File: src/rtl/mux_scan_sel.sv
// Registered N-channel data mux with manual select and round-robin scan modes.
// Optional even-parity output on dout is enabled by defining MUX_PARITY_EN.
module mux_scan_sel #(
    parameter int CH_NUM = 4,
    parameter int DW     = 8,
    parameter int SEL_W  = 2,
    parameter int DWELL  = 16
) (
    input  logic                 clk,
    input  logic                 rst,
    input  logic [CH_NUM*DW-1:0] din,
    input  logic [SEL_W-1:0]     sel,
    input  logic                 mode,
    input  logic                 hold,
    output logic [DW-1:0]        dout,
    output logic [SEL_W-1:0]     ch,
    output logic                 dout_vld
`ifdef MUX_PARITY_EN
    ,
    output logic                 par
`endif
);

    localparam int CNT_W = $clog2(DWELL) + 1;
    localparam logic [SEL_W-1:0] LAST_CH  = SEL_W'(CH_NUM - 1);
    localparam logic [CNT_W-1:0] LAST_CNT = CNT_W'(DWELL - 1);

    typedef enum logic [1:0] {IDLE, MANUAL, SCAN} state_t;

    state_t             state, state_n;
    logic [CNT_W-1:0]   cnt, cnt_n;
    logic [SEL_W-1:0]   ch_n, sel_c;
    logic [DW-1:0]      dout_n;

    function automatic logic [DW-1:0] pick(input logic [CH_NUM*DW-1:0] bus,
                                           input logic [SEL_W-1:0] idx);
        pick = '0;
        for (int k = 0; k < CH_NUM; k++) begin
            if (int'(idx) == k) pick = bus[k*DW +: DW];
        end
    endfunction

    // Out-of-range selects saturate to the highest channel.
    always_comb begin
        sel_c = (int'(sel) >= CH_NUM) ? LAST_CH : sel;
    end

    always_comb begin
        state_n = state;
        ch_n    = ch;
        cnt_n   = cnt;
        if (!hold) begin
            case (state)
                IDLE: begin
                    cnt_n = '0;
                    if (mode) begin
                        state_n = SCAN;
                    end else begin
                        state_n = MANUAL;
                        ch_n    = sel_c;
                    end
                end
                MANUAL: begin
                    cnt_n = '0;
                    if (mode) state_n = SCAN;
                    else      ch_n    = sel_c;
                end
                SCAN: begin
                    if (!mode) begin
                        state_n = MANUAL;
                        cnt_n   = '0;
                        ch_n    = sel_c;
                    end else if (cnt == LAST_CNT) begin
                        cnt_n = '0;
                        ch_n  = (ch == LAST_CH) ? '0 : ch + SEL_W'(1);
                    end else begin
                        cnt_n = cnt + CNT_W'(1);
                    end
                end
                default: state_n = IDLE;
            endcase
        end
        // Data follows the channel being registered so dout and ch never disagree.
        dout_n = hold ? dout : pick(din, ch_n);
    end

    always_ff @(posedge clk) begin
        if (rst) begin
            state <= IDLE;
            ch    <= '0;
            cnt   <= '0;
            dout  <= '0;
        end else begin
            state <= state_n;
            ch    <= ch_n;
            cnt   <= cnt_n;
            dout  <= dout_n;
        end
    end

`ifdef MUX_PARITY_EN
    always_ff @(posedge clk) begin
        if (rst) par <= 1'b0;
        else     par <= ^dout_n;
    end
`endif

    assign dout_vld = (state != IDLE);

endmodule

File: config.mk
export PLATFORM = asap7
export DESIGN_NAME = mux_scan_sel
export DESIGN_NICKNAME = d
export VERILOG_FILES = /design/src/rtl/mux_scan_sel.sv
export SDC_FILE = /design/constraint.sdc
export NUM_CORES = 1
export LEC_CHECK = 0
export BUFFER_PORTS_ARGS = -buffer_cell BUFx2_ASAP7_75t_R
export CORE_MARGIN = 0.5
export CORE_UTILIZATION = 33
export CORNER = BC
export DETAILED_ROUTE_END_ITERATION = 10
export GPL_TIMING_DRIVEN = 0
export PLACE_DENSITY = 0.58
export SYNTH_ARGS = -nofsm -noshare
export SYNTH_HDL_FRONTEND = slang
export SYNTH_SLANG_ARGS = --single-unit
export TNS_END_PERCENT = 30
File: constraint.sdc
# times in ps, capacitances in fF
create_clock -name clk -period 200 [get_ports clk]
set_input_delay 20 -clock clk [delete_from_list [all_inputs] [get_ports clk]]
set_output_delay 20 -clock clk [all_outputs]
set_load 3 [all_outputs]
Yosys cells after proc, flatten, opt, wreduce, memory -nomap -nowiden --
Cells that the tools add are included.
Cells by class: eq/ne operators 9, reduce and logical (&&, ||, !) cells 7, add/sub/neg operators 2, bitwise operators 1, mux-type cells 17
Operators by type and width (number):
- two-way mux 8 bit | 4
- two-way mux 2 bit | 8
- two-way mux 5 bit | 2
- case mux 5 bit (2 select lines) | 1
- == test 2 bit (second input constant) | 4
- case mux 2 bit (3 select lines) | 1
- adder 5 x 1 -> 5 bit (second input constant) | 1
- == test 5 x 4 -> 1 bit (second input constant) | 1
- == test 2 x 1 -> 1 bit (second input constant) | 2
- logical NOT 2 bit | 2
- inequality test 2 bit (second input constant) | 2
- case mux 2 bit (2 select lines) | 1
- nonzero test 2 bit | 2
- AND reduction 3 bit | 1
- adder 2 x 1 -> 2 bit (second input constant) | 1
- AND reduction 2 bit | 1
- OR reduction 2 bit | 1
- NOT 1 bit | 1
Storage, ports and cells: output and inout port bits 11, word-level logic and storage cells 40, input port bits 38, register bits 17

Longest topological paths before layout --
Gate-level depths: netlist of run 1.
word-level depth 11, mapped depth 8, mapped depth without buffers 6

Worst setup path before layout of run 1 --
OpenSTA, ideal clock, no wires.
kind register to register, start reg cnt[0], end reg dout[1], stages on the path, launching flop included 8, data required time 184.8 ps, setup slack -20.2 ps, data arrival time 205.1 ps, library setup time 15.2 ps, path through DFFHQNx1 OR4x1 OR3x1 OAI22x1 BUFx3 OA21x2 OA21x2 OA31x2
On the way: word-level cells in the longest chain between the ends 10
RTL lines:
- from (decl) | RTL line 31 | logic [CNT_W-1:0] cnt, cnt_n;
- from (signal assigned) | RTL line 96 | cnt <= cnt_n;
- == test 5 x 4 -> 1 bit * | RTL line 73 | end else if (cnt == LAST_CNT) begin
- two-way mux 2 bit * | RTL line 73
- two-way mux 2 bit * | RTL line 69 | if (!mode) begin
- case mux 2 bit (2 select lines) * | RTL line 53 | case (state)
- two-way mux 2 bit * | RTL line 52 | if (!hold) begin
- logical NOT 2 bit | RTL line 39 | if (int'(idx) == k) pick = bus[k*DW +: DW];
- two-way mux 8 bit (3 in series) | RTL line 39
- two-way mux 8 bit * | RTL line 39
- to (signal assigned) | RTL line 97 | dout <= dout_n;
- to (decl) | RTL line 15 | output logic [DW-1:0] dout,
Mark *: on every way between the ends. The rest lies on a longest branch, timed or not. A chain may end at the register's enable or synchronous reset.

Worst setup path after layout of run 1 --
start reg cnt[3], end reg dout[3]
The elaborated chain is that of the path after synthesis.

==> results of run 1 <==
-- synthesized netlist by cell type --
library cell,number
OA211x2,4
INVx2,1
AND3x1,22
AOI21x1,1
OR2x2,4
AND2x2,2
OA31x2,7
NOR3x1,1
DFFHQNx1,17
BUFx3,1
AO221x2,1
NAND2x1,6
OAI22x1,2
OR3x2,1
OA22x2,2
BUFx2,6
INVx1,17
OR3x1,5
OA21x2,41
NOR2x1,4
OR4x1,4
OAI21x1,2
-- how the worst max path moves through the flow --
| stage | end | slack (ps) | from | cells after the start |
|---|---|---|---|---|
| 2_1_floorplan | dout[1]$_SDFFE_PP0N_ | -19 | cnt[0]$_SDFFE_PP0P_ | 7 |
| 3_3_place_gp | dout[0]$_SDFFE_PP0N_ | -32 | cnt[0]$_SDFFE_PP0P_ | 7 |
| 3_5_place_dp | dout[0]$_SDFFE_PP0N_ | -33 | cnt[0]$_SDFFE_PP0P_ | 7 |
| 4_1_cts | dout[1]$_SDFFE_PP0N_ | -9 | cnt[3]$_SDFFE_PP0P_ | 6 |
| 5_1_grt | dout[2]$_SDFFE_PP0N_ | -8 | cnt[3]$_SDFFE_PP0P_ | 6 |
| 6_report | dout[3]$_SDFFE_PP0N_ | -6 | cnt[3]$_SDFFE_PP0P_ | 7 |
-- layer usage --
metal / up-vias / wire length (um)
M1: 676 / -
M2: 832 / 167
M3: 99 / 198
M4: 36 / 24
M5: 0 / 23
M6: 0 / 0
M7: - / 0
-- cell families (layout without fill, tap and decap cells) --
group	Yosys count	count (layout)	synth area share
buffers and inverters	25	90	0.0737
flip-flops	17	17	0.276
AO/OA/AOI/OAI	60	61	0.404
AND/OR/NAND/NOR	49	49	0.246
-- state kept, by name, summed over array words and instances, names as in the netlist --
register	count
state	2
cnt	5
dout	8
ch	2
-- final cells by class --
class | count | area share
timing repair buffer | 61 | 0.190
tap | 54 | 0.0630
inverter | 18 | 0.0332
clock buffer | 4 | 0.0117
multi-input combinational | 110 | 0.474
buffer | 7 | 0.0286
sequential | 17 | 0.199
-- metrics by stage --
stage                     TNS, ps  setup WS, ps
after floorplan              -152         -19.3
after global placement       -250         -32.4
after detailed placement     -250         -32.6
after CTS                   -63.8         -8.62
after global routing        -57.8         -7.76
final                       -43.8         -5.86
-- critical path, delay by kind of cell (launching register included) --
kind	cells	cell delay, ps
AO/OA/AOI/OAI	4	83
AND/OR/NAND/NOR	2	61
flip-flops	1	45
buffers and inverters	1	15
-- power breakdown --
part | switching, mW | leakage (nW) | total [mW] | internal (mW)
combinational | 0.0600 | 12.7 | 0.137 | 0.0767
clock | 0.0421 | 0.174 | 0.0689 | 0.0268
sequential | 0.00429 | 2.85 | 0.141 | 0.137
total | 0.106 | 15.7 | 0.347 | 0.240
-- timing repair --
action,4_1_cts,5_1_grt
endpoints found under the setup margin,8,8
gates resized for setup,7,3
hold endpoints to repair,2,0
pin swaps,13,9
hold buffers,1,0
setup buffers,9,4
gates cloned,1,0
==> flow_metrics.py, run 1 <==
metrics = {
    "setup_path": {
        "cp-start-kind": "register",
        "reg2reg_from": "cnt[3]$_SDFFE_PP0P_",
        "required_ps": 233,
        "cp.arrival_ps": 239,
        "crit_type": "reg2reg",
        "cp_cell_sequence": "OR4x1 -> OR3x1 -> OA211x2 -> OA22x2 -> BUFx6f -> OA21x2 -> OA31x2",
        "crit_slowest_cell": "DFFHQNx1",
        "worst_setup_path_end_kind": "register",
        "rr_endpoint": "dout[3]$_SDFFE_PP0N_",
        "reg2reg_slack_ps": -6,
        "slowest_delay_ps": 45,
        "reg2reg_depth": 7,
        "path_max_fanout": 7,
    },
    "synthesis": {
        "avgSynthCellArea_um2": 0.119,
        "ys_warn_count": 1,
        "synth_top_area_frac": 0.276,
        "postSynthCellCount": 151,
        "syn_area_um2": 18.0,
        "synth_cell_types": 22,
        "synth-seq-area-share": 0.276,
        "yosys-top-cells-area": "DFFHQNx1, OA21x2, AND3x1",
        "ys_seq_elements": 17,
        "synth_largest_area_cell": "DFFHQNx1",
        "synth_nets": 189,
    },
    "timing": {
        "drv_slew": 0,
        "rsz0062_at_grt": "yes",
        "fin_ws_ps": -5.86,
        "finalSetupViolations": 8,
        "finalHoldViolCount": 0,
        "fin_crit_ps": 206,
        "timing.final.crit_share": 1.03,
        "worst_slew_pin_slew_ps": 43.4,
        "clock_skew_ps": 2.77,
        "hold_ws_ps": 6.06,
        "relSlewSlack": 0.864,
        "fmax_ghz": 4.86,
    },
    "floorplan": {
        "core-area_um2": 53.1,
        "top_level_ports": 49,
        "row_count": 27,
        "dieArea_um2": 70.3,
        "die_h_um": 8.38,
        "fp.dieW_um": 8.38,
        "initial_core_util": 0.339,
    },
    "hold_path": {
        "min-delay-start": "rst",
        "hold_depth": 3,
        "min_to": "state[0]$_SDFFE_PP0P_",
        "hold_path.class": "in2reg",
    },
    "layout": {
        "drive_above_1_share": 0.641,
        "fill_cells": 290,
        "layout_commonest_cell": "BUFx2",
        "antennaDiodeCount": 0,
        "finalInstanceArea_um2": 25.0,
        "syn2layout_area_growth_pct": 39.0,
        "final_core_util": 0.471,
        "final_cell_mix": "BUFx2, OA21x2, AND3x1, INVx1, DFFHQNx1",
        "seq_area_um2": 4.99,
        "multi_input_area_um2": 11.9,
        "final_cells": 271,
        "finalNetCount": 256,
    },
    "drt": {
        "via_per_inst": 6.06,
        "wl_um": 413,
        "antenna_left": 0,
        "post_drt_wl_per_cell_um": 1.52,
        "vias": 1643,
        "drc": 0,
        "drt-pass1-iter-count": 2,
        "drt_iter0_drc": 18,
    },
    "grt": {
        "gr-max-usage-layer": "M2",
        "grtUsagem3": 0.149,
        "use_m2": 0.175,
        "grt_max_degree": 11,
        "use_m4": 0.0139,
        "grt_pass1_vias": 1611,
        "grt.total_usage": 0.0767,
        "grt_first_pass_wirelength_um": 667,
        "grt-ovfl-total": 0,
    },
    "cts": {
        "htreeDepth": 1,
        "clock_latency_ps": 33,
        "ctsRootBufferMaster": "BUFx2",
        "clk_pin_slew_ps": 23,
        "cts_buffer_depth": 2,
        "cts_buffers": 3,
        "cts_tree": "done",
        "cts_sinks": 17,
    },
    "placed_design": {
        "post-dp-hpwl_um": 315,
        "gp_congestion": 0.550,
        "portBuffers": 47,
        "placed_area_um2": 23.0,
        "placed_cells": 252,
    },
    "flow_run": {
        "max_cap_violations": 0,
    },
    "power": {
        "total_power_uw": 347,
        "power_leakage_nw": 15.7,
        "p_per_area_mw_per_mm2": 13900,
        "ir_worst_vdd_mv": 2.36,
    },
    "status": {
        "failed_checks": "negative setup slack",
        "status": "finished, violations left",
    },
}
(Power assumes the default switching activity.)
==> run 2, diff against run 1 <==
clock period = 180 ps   (was 200 ps; I/O delays follow)
==> run 2 against run 1 <==
Net effect: global-route usage about the same; die area unchanged; clock power grew 11%; the flow still finishes with violations (negative setup slack); critical path depth did not move; clock skew is 0.19 ps lower; wire length rose by 0.73%; highest routed layer unchanged.
==> flow_metrics.py, run 2 (synthesis gave the netlist of run 1 again) <==
metrics = {
    "setup_path": {
        "path_max_fanout": 7,
        "cp-start-kind": "register",
        "crit_type": "reg2reg",
        "cp.arrival_ps": 239,
        "worst_setup_path_end_kind": "register",
        "required_ps": 213,
    },
    "timing": {
        "worst_slew_pin_slew_ps": 42.9,
        "fin_crit_ps": 206,
        "timing.final.crit_share": 1.14,
        "relSlewSlack": 0.866,
        "rsz0062_at_grt": "yes",
        "fin_ws_ps": -26.0,
        "finalSetupViolations": 8,
        "drv_slew": 0,
        "finalHoldViolCount": 0,
        "clock_skew_ps": 2.59,
        "fmax_ghz": 4.85,
    },
    "drt": {
        "post_drt_wl_per_cell_um": 1.52,
        "antenna_left": 0,
        "drt_iter0_drc": 16,
        "drc": 0,
        "vias": 1654,
        "wl_um": 416,
        "drt-pass1-iter-count": 2,
        "via_per_inst": 6.06,
    },
    "layout": {
        "largest_reg_flops": 8,
        "top_register": "dout",
        "layout_commonest_cell": "BUFx2",
        "final_cell_mix": "BUFx2, OA21x2, AND3x1, INVx1",
        "finalNetCount": 258,
        "reg.largest.list": "dout: 8 flops, cnt: 5 flops",
        "antennaDiodeCount": 0,
        "drive_above_1_share": 0.653,
        "fill_cells": 290,
        "final_cells": 273,
        "syn2layout_area_growth_pct": 40.5,
    },
    "floorplan": {
        "row_count": 27,
        "top_level_ports": 49,
        "fp.dieW_um": 8.38,
        "die_h_um": 8.38,
        "dieArea_um2": 70.3,
        "initial_core_util": 0.339,
        "core-area_um2": 53.1,
    },
    "cts": {
        "cts_sinks": 17,
        "htreeDepth": 1,
        "cts_tree": "done",
        "clock_latency_ps": 33,
        "clk_pin_slew_ps": 23,
        "ctsRootBufferMaster": "BUFx2",
        "cts_buffer_depth": 2,
        "cts_buffers": 3,
    },
    "status": {
        "failed_checks": "negative setup slack",
        "status": "finished, violations left",
    },
    "hold_path": {
        "hold_path.class": "in2reg",
    },
    "power": {
        "p_per_area_mw_per_mm2": 15400,
        "total_power_uw": 388,
        "power_leakage_nw": 16.1,
        "ir_worst_vdd_mv": 2.64,
    },
    "placed_design": {
        "post-dp-hpwl_um": 315,
        "portBuffers": 47,
        "gp_congestion": 0.550,
        "placed_cells": 252,
    },
    "grt": {
        "grt.total_usage": 0.0768,
        "grt-ovfl-total": 0,
        "grt_pass1_vias": 1617,
        "grt_first_pass_wirelength_um": 668,
        "grt_max_degree": 11,
    },
    "flow_run": {
        "max_cap_violations": 0,
    },
}
-- run 2: repair_timing --
| item | 4_1_cts | 5_1_grt |
|---|---|---|
| endpoints found under the hold margin | 2 | 0 |
| resized for setup | 7 | 6 |
| setup buffers | 9 | 6 |
| hold buffers | 1 | 0 |
| pin swaps | 14 | 10 |
| endpoints found under the setup margin | 11 | 11 |
| cloned | 1 | 0 |
-- run 2: worst paths after layout --
path                            to                start  slack (ps)  cells after the start
min          state[0]$_SDFFE_PP0P_                  rst           6                      3
max reg2reg   dout[0]$_SDFFE_PP0N_  cnt[3]$_SDFFE_PP0P_         -26                      7
min reg2reg    cnt[4]$_SDFFE_PP0P_  cnt[4]$_SDFFE_PP0P_          46                      2
max           dout[0]$_SDFFE_PP0N_  cnt[3]$_SDFFE_PP0P_         -26                      7
-- run 2: layer usage --
layer  wire (um)  track usage
M7             0            0
M6             0            0
M5            23       0.0352
M4            21       0.0139
M3           201        0.151
M2           169        0.173
-- run 2: power by group --
group	total, mW	internal [mW]	switching [mW]
Clock	0.0767	0.0297	0.0470
Combinational	0.154	0.0868	0.0672
Sequential	0.158	0.152	0.00521
Total	0.388	0.269	0.119
-- run 2: critical path, stage by stage (launching register included) --
cell and delay [ps]:
DFFHQNx1 45, OR4x1 33, OR3x1 28, OA211x2 29
OA22x2 24, BUFx6f 15, OA21x2 14, OA31x2 16
-- run 2: area by class of cell --
class / instances / area (um^2) / area share
multi-input cells: 110 / 11.9 / 0.471
flip-flops and latches: 17 / 5.00 / 0.198
repair buffers: 63 / 4.93 / 0.195
well taps: 54 / 1.57 / 0.0623
inverters: 18 / 0.831 / 0.0329
plain buffers: 7 / 0.744 / 0.0294
clock buffers: 4 / 0.292 / 0.0115
-- run 2: stage by stage --
stage               TNS [ps]  instance area (um^2)  worst slack, ps  utilization  hold WS (ps)
CTS                     -224                  24.6            -28.3        0.463          4.40
global route            -220                  25.3            -27.6        0.476          5.84
finish                  -201                  25.3            -26.0        0.476          5.85
floorplan               -327                  18.0            -39.3            -          12.7
detailed placement      -458                  23.0            -52.6        0.433          31.0
global placement        -454                  23.0            -52.4        0.433          31.3
==> run 3, diff against run 2 <==
PLACE_DENSITY = 0.54   (was 0.58)
clock period = 225 ps   (was 180 ps; I/O delays follow)
==> run 3 against run 2 <==
Net effect: the run now ends clean; sequential cell count is the same; non-clock buffer count decreased by 10; critical path depth is 1 lower; critical path type unchanged; largest cell class unchanged.
==> flow_metrics.py, run 3 (synthesis gave the netlist of run 1 again) <==
metrics = {
    "power": {
        "ir_worst_vdd_mv": 2.90,
        "p_per_area_mw_per_mm2": 13600,
        "total_power_uw": 327,
        "power_leakage_nw": 14.5,
    },
    "layout": {
        "antennaDiodeCount": 0,
        "top_register": "dout",
        "final_cell_mix": "BUFx2, OA21x2, AND3x1, INVx1, DFFHQNx1",
        "syn2layout_area_growth_pct": 33.5,
        "finalNetCount": 247,
        "reg.largest.list": "dout: 8 flops, cnt: 5 flops",
        "largest_reg_flops": 8,
        "drive_above_1_share": 0.625,
        "final_cells": 262,
        "layout_commonest_cell": "BUFx2",
    },
    "timing": {
        "drv_slew": 0,
        "relSlewSlack": 0.834,
        "fin_ws_ps": 3.48,
        "finalHoldViolCount": 0,
        "fmax_ghz": 4.51,
        "clock_skew_ps": 4.21,
        "fin_crit_ps": 222,
        "worst_slew_pin_slew_ps": 53.0,
        "finalSetupViolations": 0,
        "timing.final.crit_share": 0.985,
    },
    "setup_path": {
        "path_buf_inv": 0,
        "cp-start-kind": "register",
        "path_max_fanout": 9,
        "reg2reg_from": "cnt[2]$_SDFFE_PP0P_",
        "worstSetupPathDepth": 6,
        "crit_end": "dout[1]$_SDFFE_PP0N_",
        "cp_cell_sequence": "OR4x1 -> OR3x1 -> OA211x2 -> OAI22x1 -> OA21x2 -> OA31x2",
        "critPathLaunch": "cnt[2]$_SDFFE_PP0P_",
        "crit_slowest_cell": "DFFHQNx2",
        "required_ps": 250,
        "reg2reg_depth": 6,
        "slowest_delay_ps": 52,
        "critical-path-top-delay-family": "compound AO/OA/AOI/OAI gates",
        "crit_type": "reg2reg",
        "reg2reg_slack_ps": 3,
        "rr_endpoint": "dout[1]$_SDFFE_PP0N_",
        "cp.arrival_ps": 247,
        "worst_setup_path_end_kind": "register",
    },
    "drt": {
        "drc": 0,
        "vias": 1579,
        "dr_wl_m3_um": 198,
        "wl_um": 409,
        "drt_iter0_drc": 21,
        "m2Wirelength_um": 166,
        "routed-wl-m4_um": 22,
        "antenna_left": 0,
        "top_layer": "M5",
        "post_drt_wl_per_cell_um": 1.56,
        "drt-pass1-iter-count": 2,
        "via_per_inst": 6.03,
    },
    "floorplan": {
        "row_count": 27,
        "fp.dieW_um": 8.38,
        "core-area_um2": 53.1,
        "initial_core_util": 0.339,
        "dieArea_um2": 70.3,
        "top_level_ports": 49,
        "die_h_um": 8.38,
    },
    "cts": {
        "clk_pin_slew_ps": 26,
        "cts_buffers": 3,
        "cts_sinks": 17,
        "cts_tree": "done",
        "ctsRootBufferMaster": "BUFx2",
        "clock_latency_ps": 34,
        "cts_buffer_depth": 2,
        "htreeDepth": 1,
    },
    "placed_design": {
        "pre_cts_ws_ps": -11.0,
        "gp_congestion": 0.505,
        "post-dp-hpwl_um": 334,
        "portBuffers": 47,
        "placed_cells": 252,
    },
    "flow_run": {
        "max_cap_violations": 0,
    },
    "grt": {
        "grt.total_usage": 0.0761,
        "grt_max_degree": 11,
        "grt_pass1_vias": 1584,
        "grt-ovfl-total": 0,
        "grt_first_pass_wirelength_um": 658,
    },
    "hold_path": {
        "hold_path.class": "in2reg",
    },
    "status": {
        "status": "complete, no violations",
    },
}
run 3: what timing repair did:
item,in CTS,in global routing
setup buffers,1,5
hold buffers,1,0
hold endpoints to repair,2,0
setup endpoints to repair,8,8
gates resized for setup,1,2
pin swaps,1,3
run 3: layout make-up:
type / count / area, um^2
Fill cell: 317 / 29.1
Tap cell: 54 / 1.57
Sequential cell: 17 / 5.00
Timing Repair Buffer: 54 / 4.02
Multi-Input combinational cell: 109 / 11.7
Inverter: 18 / 0.802
Clock buffer: 4 / 0.452
Buffer: 6 / 0.452
run 3: report_power, final:
part,switching [mW],total (mW),internal (mW)
Clock,0.0393,0.0873,0.0480
Sequential,0.00406,0.126,0.122
Combinational,0.0509,0.113,0.0626
run 3: worst min-delay path, stage by stage:
cell	delay, ps
BUFx2	10
BUFx2	16
AOI21x1	7
run 3: worst min path at each step:
| stage | start | cells after the start | slack, ps | end |
|---|---|---|---|---|
| finish | rst | 3 | 9 | state[0]$_SDFFE_PP0P_ |
| global placement | rst | 2 | 36 | state[0]$_SDFFE_PP0P_ |
| floorplan | rst | 1 | 17 | state[0]$_SDFFE_PP0P_ |
| CTS | rst | 3 | 8 | state[0]$_SDFFE_PP0P_ |
| global route | rst | 3 | 9 | state[0]$_SDFFE_PP0P_ |
| detailed placement | rst | 2 | 36 | state[0]$_SDFFE_PP0P_ |
run 3: routing by layer:
metal,up-vias,track usage
M3,84,0.155
M1,655,-
M7,-,0
M5,0,0.0315
M4,35,0.0157
M6,0,0
M2,805,0.166
run 3: through the flow:
step                      setup TNS [ps]  cell area [um^2]  hold WS (ps)  utilization
after floorplan                        0              18.0          17.2            -
after global placement             -65.7              23.0          35.8        0.433
after detailed placement           -78.7              23.0          36.2        0.433
after CTS                              0              23.6          7.97        0.444
after global routing              -0.223              24.0          9.38        0.452
final                                  0              24.0          8.51        0.452
